--- config.mk ---
export PLATFORM = asap7
export DESIGN_NAME = uart_tx_buffered
export DESIGN_NICKNAME = d
export VERILOG_FILES = /design/src/rtl/uart_pkg.sv /design/src/rtl/uart_tx_fifo.sv /design/src/rtl/uart_tx_buffered.sv
export SDC_FILE = /design/constraint.sdc
export NUM_CORES = 1
export LEC_CHECK = 0
export BUFFER_PORTS_ARGS = -buffer_cell BUFx3_ASAP7_75t_R
export CAP_MARGIN = 20
export CORE_ASPECT_RATIO = 1.5
export CORE_MARGIN = 1
export CORE_UTILIZATION = 25
export CORNER = BC
export CTS_CLUSTER_DIAMETER = 50
export DETAILED_ROUTE_END_ITERATION = 7
export GPL_TIMING_DRIVEN = 0
export PLACE_DENSITY = 0.4
export SLEW_MARGIN = 20
export SYNTH_ARGS = -nofsm -noshare
export SYNTH_HDL_FRONTEND = slang
export SYNTH_HIERARCHICAL = 1
export SYNTH_MINIMUM_KEEP_SIZE = 0
export SYNTH_SLANG_ARGS = --single-unit
--- constraint.sdc ---
# times in ps, capacitances in fF
create_clock -name clk -period 785 [get_ports clk]
set_clock_uncertainty 15 [all_clocks]
set_input_delay 78.5 -clock clk [delete_from_list [all_inputs] [get_ports clk]]
set_output_delay 78.5 -clock clk [all_outputs]
set_load 2 [all_outputs]
--- src/rtl/uart_pkg.sv ---
// Shared UART definitions: transmit FSM encoding, frame-format constants and the
// baud divider helper. The receive path imports the same package.
package uart_pkg;

  typedef enum logic [1:0] {
    ST_IDLE  = 2'd0,
    ST_START = 2'd1,
    ST_DATA  = 2'd2,
    ST_STOP  = 2'd3
  } uart_state_t;

  localparam int   UART_DEF_PAYLOAD_BITS = 8;
  localparam int   UART_DEF_STOP_BITS    = 1;
  localparam logic UART_LINE_IDLE        = 1'b1;
  localparam logic UART_START_LEVEL      = 1'b0;
  localparam logic UART_STOP_LEVEL       = 1'b1;

  // Clock cycles per line bit; integer truncation is intentional.
  function automatic int cycles_per_bit(input int clk_hz, input int bit_rate);
    return clk_hz / bit_rate;
  endfunction

endpackage

--- src/rtl/uart_tx_fifo.sv ---
// Synchronous FIFO for the UART transmit path. Full/empty come from the level
// counter, so the pointers simply wrap.
module uart_tx_fifo #(
  parameter int WIDTH = 8,
  parameter int DEPTH = 4
) (
  input  logic                   i_clk,
  input  logic                   i_rst,
  input  logic                   i_push,
  input  logic                   i_pop,
  input  logic [WIDTH-1:0]       i_data,
  output logic [WIDTH-1:0]       o_data,
  output logic [$clog2(DEPTH):0] o_level,
  output logic                   o_full,
  output logic                   o_empty
);

  localparam int AW = $clog2(DEPTH);
  localparam logic [AW:0] FULL_LEVEL = (AW + 1)'(DEPTH);

  logic [WIDTH-1:0] r_mem [DEPTH];
  logic [AW-1:0]    r_wr_ptr;
  logic [AW-1:0]    r_rd_ptr;
  logic [AW:0]      r_level;
  logic             w_do_push;
  logic             w_do_pop;

  assign o_full    = (r_level == FULL_LEVEL);
  assign o_empty   = (r_level == '0);
  assign w_do_push = i_push && !o_full;
  assign w_do_pop  = i_pop && !o_empty;
  assign o_data    = r_mem[r_rd_ptr];
  assign o_level   = r_level;

  always_ff @(posedge i_clk or posedge i_rst) begin
    if (i_rst) begin
      r_wr_ptr <= '0;
      r_rd_ptr <= '0;
      r_level  <= '0;
    end else begin
      if (w_do_push) r_wr_ptr <= r_wr_ptr + 1'b1;
      if (w_do_pop)  r_rd_ptr <= r_rd_ptr + 1'b1;
      case ({w_do_push, w_do_pop})
        2'b10:   r_level <= r_level + 1'b1;
        2'b01:   r_level <= r_level - 1'b1;
        default: r_level <= r_level;
      endcase
    end
  end

  // Storage carries no reset; only the pointers and level define validity.
  always_ff @(posedge i_clk) begin
    if (w_do_push) r_mem[r_wr_ptr] <= i_data;
  end

endmodule

--- src/rtl/uart_tx_buffered.sv ---
// Buffered 8N1 UART transmitter: bytes enter a FIFO over valid/ready and are
// serialised LSB first onto a registered, idle-high line.
module uart_tx_buffered
  import uart_pkg::*;
#(
  parameter int CLK_HZ       = 50000000,
  parameter int BIT_RATE     = 9600,
  parameter int PAYLOAD_BITS = UART_DEF_PAYLOAD_BITS,
  parameter int STOP_BITS    = UART_DEF_STOP_BITS,
  parameter int FIFO_DEPTH   = 4
) (
  input  logic                        clk,
  input  logic                        reset,
  input  logic [PAYLOAD_BITS-1:0]     tx_data,
  input  logic                        tx_valid,
  output logic                        tx_ready,
  output logic                        uart_txd,
  output logic                        tx_busy,
  output logic [$clog2(FIFO_DEPTH):0] fifo_level,
  output logic [1:0]                  o_dbg_state
);

  localparam int CPB   = cycles_per_bit(CLK_HZ, BIT_RATE);
  localparam int CNT_W = (CPB > 1) ? $clog2(CPB) : 1;
  localparam int IDX_W = $clog2(PAYLOAD_BITS + 1);
  localparam int LVL_W = $clog2(FIFO_DEPTH) + 1;
  localparam logic [CNT_W-1:0] CNT_LAST  = CNT_W'(CPB - 1);
  localparam logic [IDX_W-1:0] DATA_LAST = IDX_W'(PAYLOAD_BITS - 1);
  localparam logic [IDX_W-1:0] STOP_LAST = IDX_W'(STOP_BITS - 1);

  uart_state_t             r_state;
  logic [CNT_W-1:0]        r_bit_cnt;
  logic [IDX_W-1:0]        r_bit_idx;
  logic [PAYLOAD_BITS-1:0] r_shift;
  logic                    r_txd;
  logic                    r_busy;

  logic                    w_push;
  logic                    w_pop;
  logic                    w_full;
  logic                    w_empty;
  logic                    w_bit_done;
  logic                    w_last_stop;
  logic [PAYLOAD_BITS-1:0] w_head;
  logic [LVL_W-1:0]        w_level;

  // Handshake: a byte transfers on a rising edge where tx_valid && tx_ready;
  // tx_ready is purely !full, so a same-cycle pop never admits a push.
  assign w_push      = tx_valid && !w_full;
  assign w_bit_done  = (r_bit_cnt == CNT_LAST);
  assign w_last_stop = (r_state == ST_STOP) && w_bit_done && (r_bit_idx == STOP_LAST);
  assign w_pop       = !w_empty && ((r_state == ST_IDLE) || w_last_stop);

  uart_tx_fifo #(
    .WIDTH (PAYLOAD_BITS),
    .DEPTH (FIFO_DEPTH)
  ) u_fifo (
    .i_clk   (clk),
    .i_rst   (reset),
    .i_push  (w_push),
    .i_pop   (w_pop),
    .i_data  (tx_data),
    .o_data  (w_head),
    .o_level (w_level),
    .o_full  (w_full),
    .o_empty (w_empty)
  );

  // The line register follows the state one cycle later, so every bit keeps
  // its full CPB-cycle width, including across a STOP->START handover.
  always_ff @(posedge clk or posedge reset) begin
    if (reset) begin
      r_state   <= ST_IDLE;
      r_bit_cnt <= '0;
      r_bit_idx <= '0;
      r_shift   <= '0;
      r_txd     <= UART_LINE_IDLE;
      r_busy    <= 1'b0;
    end else begin
      case (r_state)
        ST_IDLE: begin
          r_txd <= UART_LINE_IDLE;
          if (w_pop) begin
            r_shift   <= w_head;
            r_bit_cnt <= '0;
            r_bit_idx <= '0;
            r_state   <= ST_START;
          end
        end
        ST_START: begin
          r_txd <= UART_START_LEVEL;
          if (w_bit_done) begin
            r_bit_cnt <= '0;
            r_state   <= ST_DATA;
          end else begin
            r_bit_cnt <= r_bit_cnt + 1'b1;
          end
        end
        ST_DATA: begin
          r_txd <= r_shift[0];
          if (w_bit_done) begin
            r_bit_cnt <= '0;
            r_shift   <= r_shift >> 1;
            if (r_bit_idx == DATA_LAST) begin
              r_bit_idx <= '0;
              r_state   <= ST_STOP;
            end else begin
              r_bit_idx <= r_bit_idx + 1'b1;
            end
          end else begin
            r_bit_cnt <= r_bit_cnt + 1'b1;
          end
        end
        ST_STOP: begin
          r_txd <= UART_STOP_LEVEL;
          if (w_bit_done) begin
            r_bit_cnt <= '0;
            if (r_bit_idx == STOP_LAST) begin
              r_bit_idx <= '0;
              if (w_pop) begin
                r_shift <= w_head;
                r_state <= ST_START;
              end else begin
                r_state <= ST_IDLE;
              end
            end else begin
              r_bit_idx <= r_bit_idx + 1'b1;
            end
          end else begin
            r_bit_cnt <= r_bit_cnt + 1'b1;
          end
        end
        default: r_state <= ST_IDLE;
      endcase
      r_busy <= (r_state != ST_IDLE) || (w_level != '0);
    end
  end

  assign tx_ready    = !w_full;
  assign uart_txd    = r_txd;
  assign tx_busy     = r_busy;
  assign fifo_level  = w_level;
  assign o_dbg_state = r_state;

endmodule

==> metrics.md, run 1 <==
| Metric | Value |
|---|---|
| Leak pwr | 36.8 nW |
| Share of post-route cells with drive strength above 1 | 29.6% |
| Commonest cells after routing, fill and taps aside | NAND2x1 (51), INVx1 (43), OA21x2 (38) |
| Peak Freq | 3450 MHz |
| Unrepaired setup endpoints after global routing | no |
| Io pins | 19 |
| Setup TNS Final | 0 ps |
| GRT M4 Usage | 1.30% |
| Drt drc | 0 |
| Post-route ant nets | 0 |
| Max-cap viol count | 0 |
| Routed M4 length | 49 um |
| Synth warn | 33 |
| Ys flop type | DFFASRHQNx1 |
| DIE WIDTH | 14.1 um |
| Worst hold slack | 21.2 ps |
| Drt total wl | 1150 um |
| Core area | 219 sq um |
| # H-tree levels | 3 |
| Via/cell ratio | 6.12 |
| PwrDens | 7650 nW/um^2 |
| Detailed Place HPWL | 858 um |
| Reg area | 23.0 sq um |
| Number of buffers added for setup after CTS | 0 |
| Slew headroom | 40.4% |
| Status | finished clean |
| Die Y-Extent | 20.2 um |
| IO Port Bufs | 18 |
| Die Footprint | 285 sq um |
| M3 Track Usage GR | 11.7% |
| Clock Tree Root | BUFx4 |
| Synth async-reset ratio | 52.9% |
| Commonest non-fill, non-tap cell in the layout | NAND2x1 |
| M2 track demand over resource | 10.0% |
| Filler cells | 1,054 |
| Final period utilization | 36.9% |
| VDD IR max | 1.30 mV |
| Starting density of the core | 25.2% |
| TritonCTS clock tree | built |
| # rows | 67 |
| Grt total ovfl | 0 |
| Area occupied by multi-input gates | 27.4 sq um |
| Post-route cell area | 63.7 sq um |
| Area of placed instances | 62.1 sq um |
| Clk pin slew, worst setup/hold paths | 19 ps |
| Fin. Hold Viols | 0 |
| Nets | 485 |
| Clock period minus final worst setup slack | 290 ps |
| Slew Viols, Final | 0 |
| R2R depth | 11 |
| Synth unique cells | 40 |
| Worst Setup End Kind | flop |
| Flip-flop and latch count after synthesis | 68 |
| CP Launch Type | flop |
| WL/cell | 1.88 um |
| Worst skew pair latency | 49 ps |
| Number of buffers created by CTS | 9 |
| Min-Delay Path Class | input pin to async pin |
| Avg Synthesized Cell Area | 0.134 sq um |
| Post-CTS Hold Buffers | 0 |
| Gr busiest metal | M3 |
| Crit path DAT | 321 ps |
| CP Data Required Time | 817 ps |
| Wl on M2 | 425 um |
| Global-route wire length before repair | 1820 um |
| Peak fanout along the critical path | 8 |
| Largest net degree at the start of global routing | 30 |
| Clk sinks | 68 |
| Vias | 3,754 |
| M3 Wirelength | 644 um |
| Gate Count Post-Synth | 411 |
| Vias in the first global route | 3,512 |
| Mapped cell area | 55.1 sq um |
| Post-CTS sizing | 0 |
| CTS Buffer Depth | 2 |
| GP Congestion | 0.499 |
| GRT Overall Usage | 5.18% |
| First-pass DRT Iterations | 2 |
| Worst Tran Pin Value | 191 ps |
| Ant. Diodes | 0 |
| Area Growth Syn to Fin | 15.4% |
| Critical path class | flop to flop |
| 1st-iter DRT viols | 88 |
| Final setup viols | 0 |
| Post-synthesis sequential area ratio | 41.7% |
==> layout make-up <==
type                    instances  share of cell area, %
clock inverters                 7                  0.985
repair buffers                 18                   2.47
inverters                      45                   3.14
well taps                     134                   6.14
tie cells                      36                   2.47
clock buffers                   9                   1.44
flip-flops and latches         68                   36.1
plain buffers                  26                   4.26
multi-input cells             270                   43.0
==> final timing paths <==
kind / end / from / slack (ps)
worst min-delay path: u_fifo/o_level[2] / reset / 21
worst max-delay path: u_fifo/o_level[1] / u_fifo/o_level[2] / 495
min in group clk: r_shift[2] / r_shift[2] / 24
worst min register to register: r_shift[2] / r_shift[2] / 24
max in group asynchronous: uart_txd / reset / 624
worst max register to register: u_fifo/o_level[1] / u_fifo/o_level[2] / 495
==> through the flow <==
| stage | utilization [%] | std cells | total power (W) | setup slack [ps] |
|---|---|---|---|---|
| final | 29.1 | 613 | 0.000487 | 495 |
| after detailed placement | 28.4 | 597 | 0.000403 | 496 |
| after CTS | 29.1 | 613 | 0.000492 | 495 |
| after floorplan | - | 445 | 0.000380 | 517 |
| after global routing | 29.1 | 613 | 0.000506 | 485 |
| after global placement | 28.4 | 597 | 0.000403 | 496 |
==> Yosys cell counts, types with 3 or more instances <==
| library cell | n | area [sq um] |
|---|---|---|
| NAND2x1 | 51 | 4.46 |
| INVx1 | 43 | 1.88 |
| OA21x2 | 38 | 3.88 |
| AO21x1 | 36 | 3.15 |
| DFFASRHQNx1 | 36 | 13.6 |
| DFFHQNx1 | 32 | 9.33 |
| OR3x1 | 18 | 1.57 |
| NOR2x1 | 16 | 1.40 |
| AND3x1 | 14 | 1.22 |
| BUFx2 | 14 | 1.02 |
| OA211x2 | 13 | 1.52 |
| AND4x1 | 11 | 1.12 |
| OAI21x1 | 11 | 1.28 |
| AND2x2 | 10 | 0.875 |
| BUFx6f | 8 | 1.17 |
| AOI22x1 | 7 | 1.02 |
| OR4x1 | 5 | 0.510 |
| OR5x1 | 5 | 0.583 |
| AO21x2 | 4 | 0.408 |
| XNOR2x2 | 4 | 0.642 |
| AND5x1 | 3 | 0.350 |
| AO32x1 | 3 | 0.350 |
| AOI21x1 | 3 | 0.350 |
| BUFx3 | 3 | 0.262 |
| OR2x2 | 3 | 0.262 |
==> kinds of logic after synthesis <==
kind of cell    Yosys count  synth area share, %
other cells               2                0.159
xor+xnor                  5                 1.45
compound gates          122                 23.8
simple gates            143                 24.4
flops                    68                 41.7
buf+inv                  71                 8.54
==> power breakdown <==
group          internal (W)   total, W  switching, W
combinational      0.000111   0.000200     0.0000881
clock             0.0000335  0.0000889     0.0000554
sequential         0.000174   0.000198     0.0000246
==> worst max-delay path, stage by stage, from the launching register on <==
cell,delay (ps)
DFFASRHQNx1,44
BUFx6f,18
AND3x1,12
BUFx2,20
INVx1,23
AND3x1,23
AO21x1,16
OA21x2,22
INVx1,21
OR3x1,23
OA211x2,25
OR3x1,20
==> per-layer routing <==
metal / vias up / part of all wire [%]
M7: - / 0
M6: 0 / 0
M5: 0 / 2.7
M4: 24 / 4.3
M3: 107 / 56
M2: 2121 / 37
M1: 1502 / -
==> sequential cells by signal, summed over array words and instances, names as in the netlist <==
signal	flops
u_fifo/r_mem	32
uart_txd	1
u_fifo/r_rd_ptr	2
u_fifo/o_level	3
o_dbg_state	2
tx_busy	1
r_shift	8
r_bit_cnt	13
u_fifo/r_wr_ptr	2
r_bit_idx	4
(Power assumes the default switching activity.)
==> run 2, diff against run 1 <==
--- a/config.mk
+++ b/config.mk
@@ -14,7 +14,7 @@
 export CTS_CLUSTER_DIAMETER = 50
 export DETAILED_ROUTE_END_ITERATION = 7
 export GPL_TIMING_DRIVEN = 0
-export PLACE_DENSITY = 0.4
+export PLACE_DENSITY = 0.41
 export SLEW_MARGIN = 20
 export SYNTH_ARGS = -nofsm -noshare
 export SYNTH_HDL_FRONTEND = slang
==> constraint.sdc (replaced) <==
# times in ps, capacitances in fF
create_clock -name clk -period 230 [get_ports clk]
set_clock_uncertainty 15 [all_clocks]
set_input_delay 23 -clock clk [delete_from_list [all_inputs] [get_ports clk]]
set_output_delay 23 -clock clk [all_outputs]
set_load 2 [all_outputs]
==> run 2 against run 1 <==
  * The flow now finishes with violations (negative setup slack)
  * Via count up 6.9%
  * Setup slack worse by 500 ps
  * Largest cell class unchanged
  * Largest power group unchanged
  * Final area up 10%
  * Clock power rose to 3.9 times the previous value
  * Sequential share of layout area down 3.3 points
  * Critical path type unchanged
  * Fmax up 23%
==> metrics.md, run 2 (synthesis results as in run 1) <==
| Metric | Value |
|---|---|
| GP Congestion | 0.501 (was 0.499) |
| Filler cells | 1,054 (unchanged) |
| Clk pin slew, worst setup/hold paths | 18 ps (was 19 ps) |
| VDD IR max | 5.23 mV (was 1.30 mV) |
| Pre-CTS setup slack | -31.2 ps (was 496 ps) |
| Worst hold slack | 6.87 ps (was 21.2 ps) |
| WL/cell | 1.84 um (was 1.88 um) |
| R2R depth | 9 (was 11) |
| Peak Freq | 4230 MHz (was 3450 MHz) |
| Failing checks | negative setup slack |
| Via/cell ratio | 5.95 (was 6.12) |
| Area of placed instances | 62.2 sq um (was 62.1 sq um) |
| Post-route ant nets | 0 (unchanged) |
| Die Y-Extent | 20.2 um (unchanged) |
| Routed M4 length | 42 um (was 49 um) |
| Clock Tree Root | BUFx4 (unchanged) |
| Wl on M2 | 463 um (was 425 um) |
| Critical path class | flop to flop (unchanged) |
| 1st-iter DRT viols | 49 (was 88) |
| Grt total ovfl | 0 (unchanged) |
| Status | finished with violations (was finished clean) |
| Final period utilization | 103% (was 36.9%) |
| Leak pwr | 44.5 nW (was 36.8 nW) |
| GRT Overall Usage | 5.65% (was 5.18%) |
| Area Growth Syn to Fin | 26.9% (was 15.4%) |
| Ant. Diodes | 0 (unchanged) |
| First-pass DRT Iterations | 3 (was 2) |
| Share of post-route cells with drive strength above 1 | 39.4% (was 29.6%) |
| Worst skew pair latency | 49 ps (about the same) |
| CP Launch Type | flop (unchanged) |
| Unrepaired setup endpoints after global routing | yes (was no) |
| # H-tree levels | 3 (unchanged) |
| CP Data Required Time | 260 ps (was 817 ps) |
| Clk sinks | 68 (unchanged) |
| Crit-path max cell delay | 44 ps (about the same) |
| CTS Buffer Depth | 2 (unchanged) |
| Global-route wire length before repair | 2000 um (was 1820 um) |
| Drt drc | 0 (unchanged) |
| TritonCTS clock tree | built (unchanged) |
| IO Port Bufs | 18 (unchanged) |
| Reg with most FFs | u_fifo/r_mem (unchanged) |
| Internal power | 0.00117 W (was 0.000319 W) |
| Clock period minus final worst setup slack | 236 ps (was 290 ps) |
| Slowest cell on the critical path | DFFASRHQNx1 (unchanged) |
| Fin. Hold Viols | 0 (unchanged) |
| Cell Chain, Critical Path | BUFx6f > AND4x2 > AND3x1 > AO21x1 > OA21x2 > INVx3 > OR3x1 > OA211x2 > OR3x1 (was BUFx6f > AND3x1 > BUFx2 > INVx1 > AND3x1 > AO21x1 > OA21x2 > INVx1 > OR3x1 > OA211x2 > OR3x1) |
| Peak fanout along the critical path | 6 (was 8) |
| Number of flip-flops in the largest register | 32 (unchanged) |
| Switch Pwr | 0.000593 W (was 0.000168 W) |
| Worst Tran Pin Value | 199 ps (was 191 ps) |
| Die Footprint | 285 sq um (unchanged) |
| # rows | 67 (unchanged) |
| Power share of the clock group | 19.8% (was 18.3%) |
| Largest net degree at the start of global routing | 30 (unchanged) |
| Max-cap viol count | 0 (unchanged) |
| Vias in the first global route | 3,930 (was 3,512) |
| Detailed Place HPWL | 859 um (was 858 um) |
| Commonest cells after routing, fill and taps aside | BUFx3 (56), NAND2x1 (50), INVx1 (40), BUFx2 (39), OA21x2 (38) (was NAND2x1 (51), INVx1 (43), OA21x2 (38)) |
| Nets | 548 (was 485) |
| DIE WIDTH | 14.1 um (unchanged) |
| Vias | 4,014 (was 3,754) |
| Io pins | 19 (unchanged) |
| Number of buffers created by CTS | 9 (unchanged) |
| Min-Delay Path Class | input pin to async pin (unchanged) |
| Crit path DAT | 266 ps (was 321 ps) |
| Drt total wl | 1240 um (was 1150 um) |
| Final setup viols | 3 (was 0) |
| Post-route cell area | 70.0 sq um (was 63.7 sq um) |
| Final Util | 32.0% (was 29.1%) |
| Slew headroom | 37.9% (was 40.4%) |
| Switching share of power | 33.7% (was 34.5%) |
| Slew Viols, Final | 0 (unchanged) |
| Final worst slack | -6.32 ps (was 495 ps) |
| Largest regs | u_fifo/r_mem x32, r_bit_cnt x13, r_shift x8 (unchanged) |
| Reg2Reg Setup Slack | -6 ps (was 495 ps) |
| R2r startpoint | r_bit_idx[0] (was u_fifo/o_level[2]) |
| Worst Setup End Kind | flop (unchanged) |
| Commonest non-fill, non-tap cell in the layout | BUFx3 (was NAND2x1) |
| Core area | 219 sq um (unchanged) |
| Logic pwr share | 41.5% (was 41.0%) |
| Tot Pwr | 0.00176 W (was 0.000487 W) |
| Flop pwr share | 38.7% (was 40.8%) |
| M3 Wirelength | 707 um (was 644 um) |
| Most used cell, CP | OR3x1 |
| Starting density of the core | 25.2% (unchanged) |
| FF-to-FF End | u_fifo/o_level[1] (unchanged) |
| PwrDens | 25,200 nW/um^2 (was 7650 nW/um^2) |
[run 2: stage by stage]
step | cells | setup TNS, ps
4_1_cts | 667 | -36.6
6_report | 675 | -7.26
3_5_place_dp | 597 | -418
3_3_place_gp | 597 | -396
5_1_grt | 675 | -36.3
2_1_floorplan | 445 | -72.0
[run 2: per-layer routing]
layer | GRT usage, % | share of wire [%] | up-vias
M3 | 12.9 | 57 | 89
M5 | 1.87 | 2.4 | 0
M7 | 0 | 0 | -
M6 | 0 | 0 | 0
M4 | 1.47 | 3.4 | 33
M2 | 10.9 | 37 | 2263
M1 | - | - | 1629
[run 2: what timing repair did]
item                                    in CTS  in global routing
hold buffers                                28                  0
hold endpoints to repair                    39                  0
setup buffers                               26                 13
cloned                                       2                  0
endpoints found under the setup margin      40                 38
pin swaps                                   15                  7
gates resized for setup                     10                  8
[run 2: critical path: cells and delay by family, from the launching register on]
kind	cells	cell delay, ps
simple gates	4	82
compound gates	3	61
flops	1	44
buf+inv	2	27
[run 2: how the worst max path moves through the flow]
stage,from,cells after the start,endpoint,slack [ps]
after floorplan,u_fifo/o_level[2],11,u_fifo/o_level[1],-14
after global placement,r_bit_cnt[1],8,u_fifo/o_level[1],-31
after detailed placement,r_bit_cnt[1],8,u_fifo/o_level[1],-31
after CTS,u_fifo/o_level[1],11,u_fifo/o_level[2],-13
after global routing,r_bit_idx[0],9,u_fifo/o_level[1],-14
final,r_bit_idx[0],9,u_fifo/o_level[1],-6
[run 2: power groups by stage]
| stage | Clock, W | Sequential, W | Combinational [W] |
|---|---|---|---|
| floorplan | 0 | 0.000686 | 0.000617 |
| global placement | 0 | 0.000692 | 0.000688 |
| detailed placement | 0 | 0.000692 | 0.000691 |
| CTS | 0.000355 | 0.000678 | 0.000772 |
| global route | 0.000369 | 0.000690 | 0.000765 |
| finish | 0.000349 | 0.000682 | 0.000731 |
[run 2: final cells by class]
| cell class | instances | area (sq um) | area share (%) |
|---|---|---|---|
| plain buffers | 20 | 2.13 | 3.04 |
| clock buffers | 10 | 1.36 | 1.94 |
| clock inverters | 5 | 0.423 | 0.604 |
| inverters | 45 | 2.13 | 3.04 |
| multi-input cells | 271 | 28.2 | 40.2 |
| flip-flops and latches | 68 | 23.0 | 32.8 |
| well taps | 134 | 3.91 | 5.58 |
| tie cells | 36 | 1.57 | 2.25 |
| repair buffers | 86 | 7.33 | 10.5 |
==> run 3, diff against run 2 <==
==> constraint.sdc (replaced) <==
# times in ps, capacitances in fF
create_clock -name clk -period 212 [get_ports clk]
set_clock_uncertainty 15 [all_clocks]
set_input_delay 21.2 -clock clk [delete_from_list [all_inputs] [get_ports clk]]
set_output_delay 21.2 -clock clk [all_outputs]
set_load 2 [all_outputs]
==> run 3 against run 2 <==
  * The flow still finishes with violations (negative setup slack)
  * Clock-buffer cell count increased by 3
  * Power grew 22%
  * Setup slack got worse by 20 ps
  * Routed wire length rose by 1.2%
  * Flip-flop and latch count stayed put
  * Non-clock buffer count up 18
  * Core utilization increased by 1.7 points
  * Critical path type unchanged
  * Critical endpoint unchanged
  * Largest power group unchanged
  * Highest routed layer unchanged
==> metrics.md, run 3 (synthesis results as in run 1) <==
| Metric | Value |
|---|---|
| First-pass DRT Iterations | 2 (was 3) |
| Commonest cells after routing, fill and taps aside | BUFx3 (72), INVx1 (38), BUFx2 (38), OA21x2 (38) (was BUFx3 (56), NAND2x1 (50), INVx1 (40), BUFx2 (39), OA21x2 (38)) |
| Slew headroom | 38.5% (was 37.9%) |
| Switching share of power | 32.1% (was 33.7%) |
| Area of placed instances | 62.3 sq um (was 62.2 sq um) |
| Slew Viols, Final | 0 (unchanged) |
| Post-route ant nets | 0 (unchanged) |
| Die Y-Extent | 20.2 um (unchanged) |
| Clock Tree Root | BUFx4 (unchanged) |
| TritonCTS clock tree | built (unchanged) |
| Failing checks | negative setup slack (unchanged) |
| Slowest cell on the critical path | DFFASRHQNx1 (unchanged) |
| Nets | 565 (was 548) |
| 1st-iter DRT viols | 61 (was 49) |
| Peak Freq | 4190 MHz (was 4230 MHz) |
| PwrDens | 29,100 nW/um^2 (was 25,200 nW/um^2) |
| Final worst slack | -26.5 ps (was -6.32 ps) |
| Final period utilization | 112% (was 103%) |
| Post-route cell area | 73.7 sq um (was 70.0 sq um) |
| Ant. Diodes | 0 (unchanged) |
| Clock period minus final worst setup slack | 238 ps (was 236 ps) |
| Number of flip-flops in the largest register | 32 (unchanged) |
| Switch Pwr | 0.000690 W (was 0.000593 W) |
| Leak pwr | 49.2 nW (was 44.5 nW) |
| CTS Buffer Depth | 2 (unchanged) |
| Cell Chain, Critical Path | NOR3x2 > AND5x2 > AND2x2 > OA21x2 > INVx3 > OR3x1 > OA211x2 > OR3x1 (was BUFx6f > AND4x2 > AND3x1 > AO21x1 > OA21x2 > INVx3 > OR3x1 > OA211x2 > OR3x1) |
| Drt total wl | 1260 um (was 1240 um) |
| Drt drc | 0 (unchanged) |
| Clk sinks | 68 (unchanged) |
| Final setup viols | 34 (was 3) |
| Peak fanout along the critical path | 6 (unchanged) |
| Io pins | 19 (unchanged) |
| Max-cap viol count | 0 (unchanged) |
| CP Launch Type | flop (unchanged) |
| # rows | 67 (unchanged) |
| Largest net degree at the start of global routing | 30 (unchanged) |
| Worst hold slack | 2.85 ps (was 6.87 ps) |
| Worst Tran Pin Value | 197 ps (was 199 ps) |
| Share of post-route cells with drive strength above 1 | 45.3% (was 39.4%) |
| Crit-path max cell delay | 57 ps (was 44 ps) |
| Logic pwr share | 41.3% (was 41.5%) |
| VDD IR max | 4.80 mV (was 5.23 mV) |
| Via/cell ratio | 6.00 (was 5.95) |
| Final Util | 33.7% (was 32.0%) |
| WL/cell | 1.82 um (was 1.84 um) |
| DIE WIDTH | 14.1 um (unchanged) |
| GRT Overall Usage | 5.65% (about the same) |
| Largest regs | u_fifo/r_mem x32, r_bit_cnt x13, r_shift x8 (unchanged) |
| Core area | 219 sq um (unchanged) |
| Vias | 4,160 (was 4,014) |
| Most used cell, CP | OR3x1 (unchanged) |
| Vias in the first global route | 3,997 (was 3,930) |
| Worst Setup End Kind | flop (unchanged) |
| Worst skew pair latency | 49 ps (about the same) |
| IO Port Bufs | 18 (unchanged) |
| Commonest non-fill, non-tap cell in the layout | BUFx3 (unchanged) |
| Number of buffers created by CTS | 9 (unchanged) |
| Global-route wire length before repair | 2010 um (was 2000 um) |
| Min-Delay Path Class | input pin to flop (was input pin to async pin) |
| # H-tree levels | 3 (unchanged) |
| Internal power | 0.00146 W (was 0.00117 W) |
| Crit path DAT | 267 ps (was 266 ps) |
| Pre-CTS setup slack | -49.1 ps (was -31.2 ps) |
| Reg area | 23.0 sq um (unchanged) |
| Fin. Hold Viols | 0 (unchanged) |
| Clk pin slew, worst setup/hold paths | 19 ps (was 18 ps) |
| Power share of the clock group | 23.5% (was 19.8%) |
| Flop pwr share | 35.2% (was 38.7%) |
| Filler cells | 1,083 (was 1,054) |
| Reg with most FFs | u_fifo/r_mem (unchanged) |
| Setup TNS Final | -212 ps (was -7.26 ps) |
| Area occupied by multi-input gates | 29.2 sq um (was 28.2 sq um) |
| Detailed Place HPWL | 856 um (was 859 um) |
| Die Footprint | 285 sq um (unchanged) |
| Status | finished with violations (unchanged) |
| Grt total ovfl | 0 (unchanged) |
| GP Congestion | 0.498 (was 0.501) |
| Area Growth Syn to Fin | 33.7% (was 26.9%) |
| Unrepaired setup endpoints after global routing | yes (unchanged) |
| Starting density of the core | 25.2% (unchanged) |
| CP Data Required Time | 241 ps (was 260 ps) |
| Critical path class | flop to flop (unchanged) |
## run 3: changes by cell type in the layout (fill, tap and decap cells not counted), moves of 2 or more
cell	before	now
NAND2x2	3	20
BUFx24	1	3
INVx1	40	38
NOR2x2	0	2
NAND2x1	50	33
BUFx6f	10	14
BUFx3	56	72
NOR2x1	16	14
INVx2	2	4
## run 3: critical path, delay by kind of cell, from the launching register on
family                 cells  cell delay, ps
buffers and inverters      1              12
AND/OR/NAND/NOR            5             100
AO/OA/AOI/OAI              2              46
flip-flops                 1              57
## run 3: power by group through the flow
| stage | Combinational (W) | Sequential, W | Clock, W |
|---|---|---|---|
| after floorplan | 0.000671 | 0.000744 | 0 |
| after global placement | 0.000748 | 0.000751 | 0 |
| after detailed placement | 0.000751 | 0.000751 | 0 |
| after CTS | 0.000916 | 0.000749 | 0.000510 |
| after global routing | 0.000926 | 0.000765 | 0.000527 |
| final | 0.000887 | 0.000756 | 0.000503 |
## run 3: path summary, 6_finish.rpt
check,start,depth (start not counted),slack (ps),end
min in group asynchronous,reset,6,7,u_fifo/r_wr_ptr[1]
max,r_bit_cnt[2],8,-26,u_fifo/o_level[1]
max in group asynchronous,reset,4,82,uart_txd
max reg2reg,r_bit_cnt[2],8,-26,u_fifo/o_level[1]
min,tx_valid,4,3,u_fifo/r_wr_ptr[0]
min reg2reg,r_shift[1],1,24,r_shift[1]
## run 3: per-layer routing
layer  GRT usage, %  wire length (um)  vias to the layer above
M1                -                 -                     1661
M2             11.0               463                     2378
M3             13.0               723                       94
M4             1.31                38                       27
M5             1.90                32                        0
M6                0                 0                        0
M7                0                 0                        -
## run 3: metrics by stage
step                      cells  total power [W]
after floorplan             445          0.00142
after global placement      597          0.00150
after detailed placement    597          0.00150
after CTS                   675          0.00217
after global routing        693          0.00222
final                       693          0.00215
## run 3: layout make-up
| cell class | instances | area share (%) |
|---|---|---|
| Multi-Input combinational cell | 270 | 39.6 |
| Sequential cell | 68 | 31.2 |
| Timing Repair Buffer | 105 | 12.5 |
| Tap cell | 134 | 5.30 |
| Clock buffer | 13 | 3.12 |
| Inverter | 45 | 2.97 |
| Buffer | 19 | 2.83 |
| Tie cell | 36 | 2.14 |
| Clock inverter | 3 | 0.336 |
## run 3: timing repair
action | in CTS | in global routing
cloned | 3 | 1
resized for setup | 39 | 20
endpoints found under the hold margin | 39 | 0
endpoints found under the setup margin | 52 | 55
setup buffers | 34 | 24
hold buffers | 28 | 0
pin swaps | 27 | 20
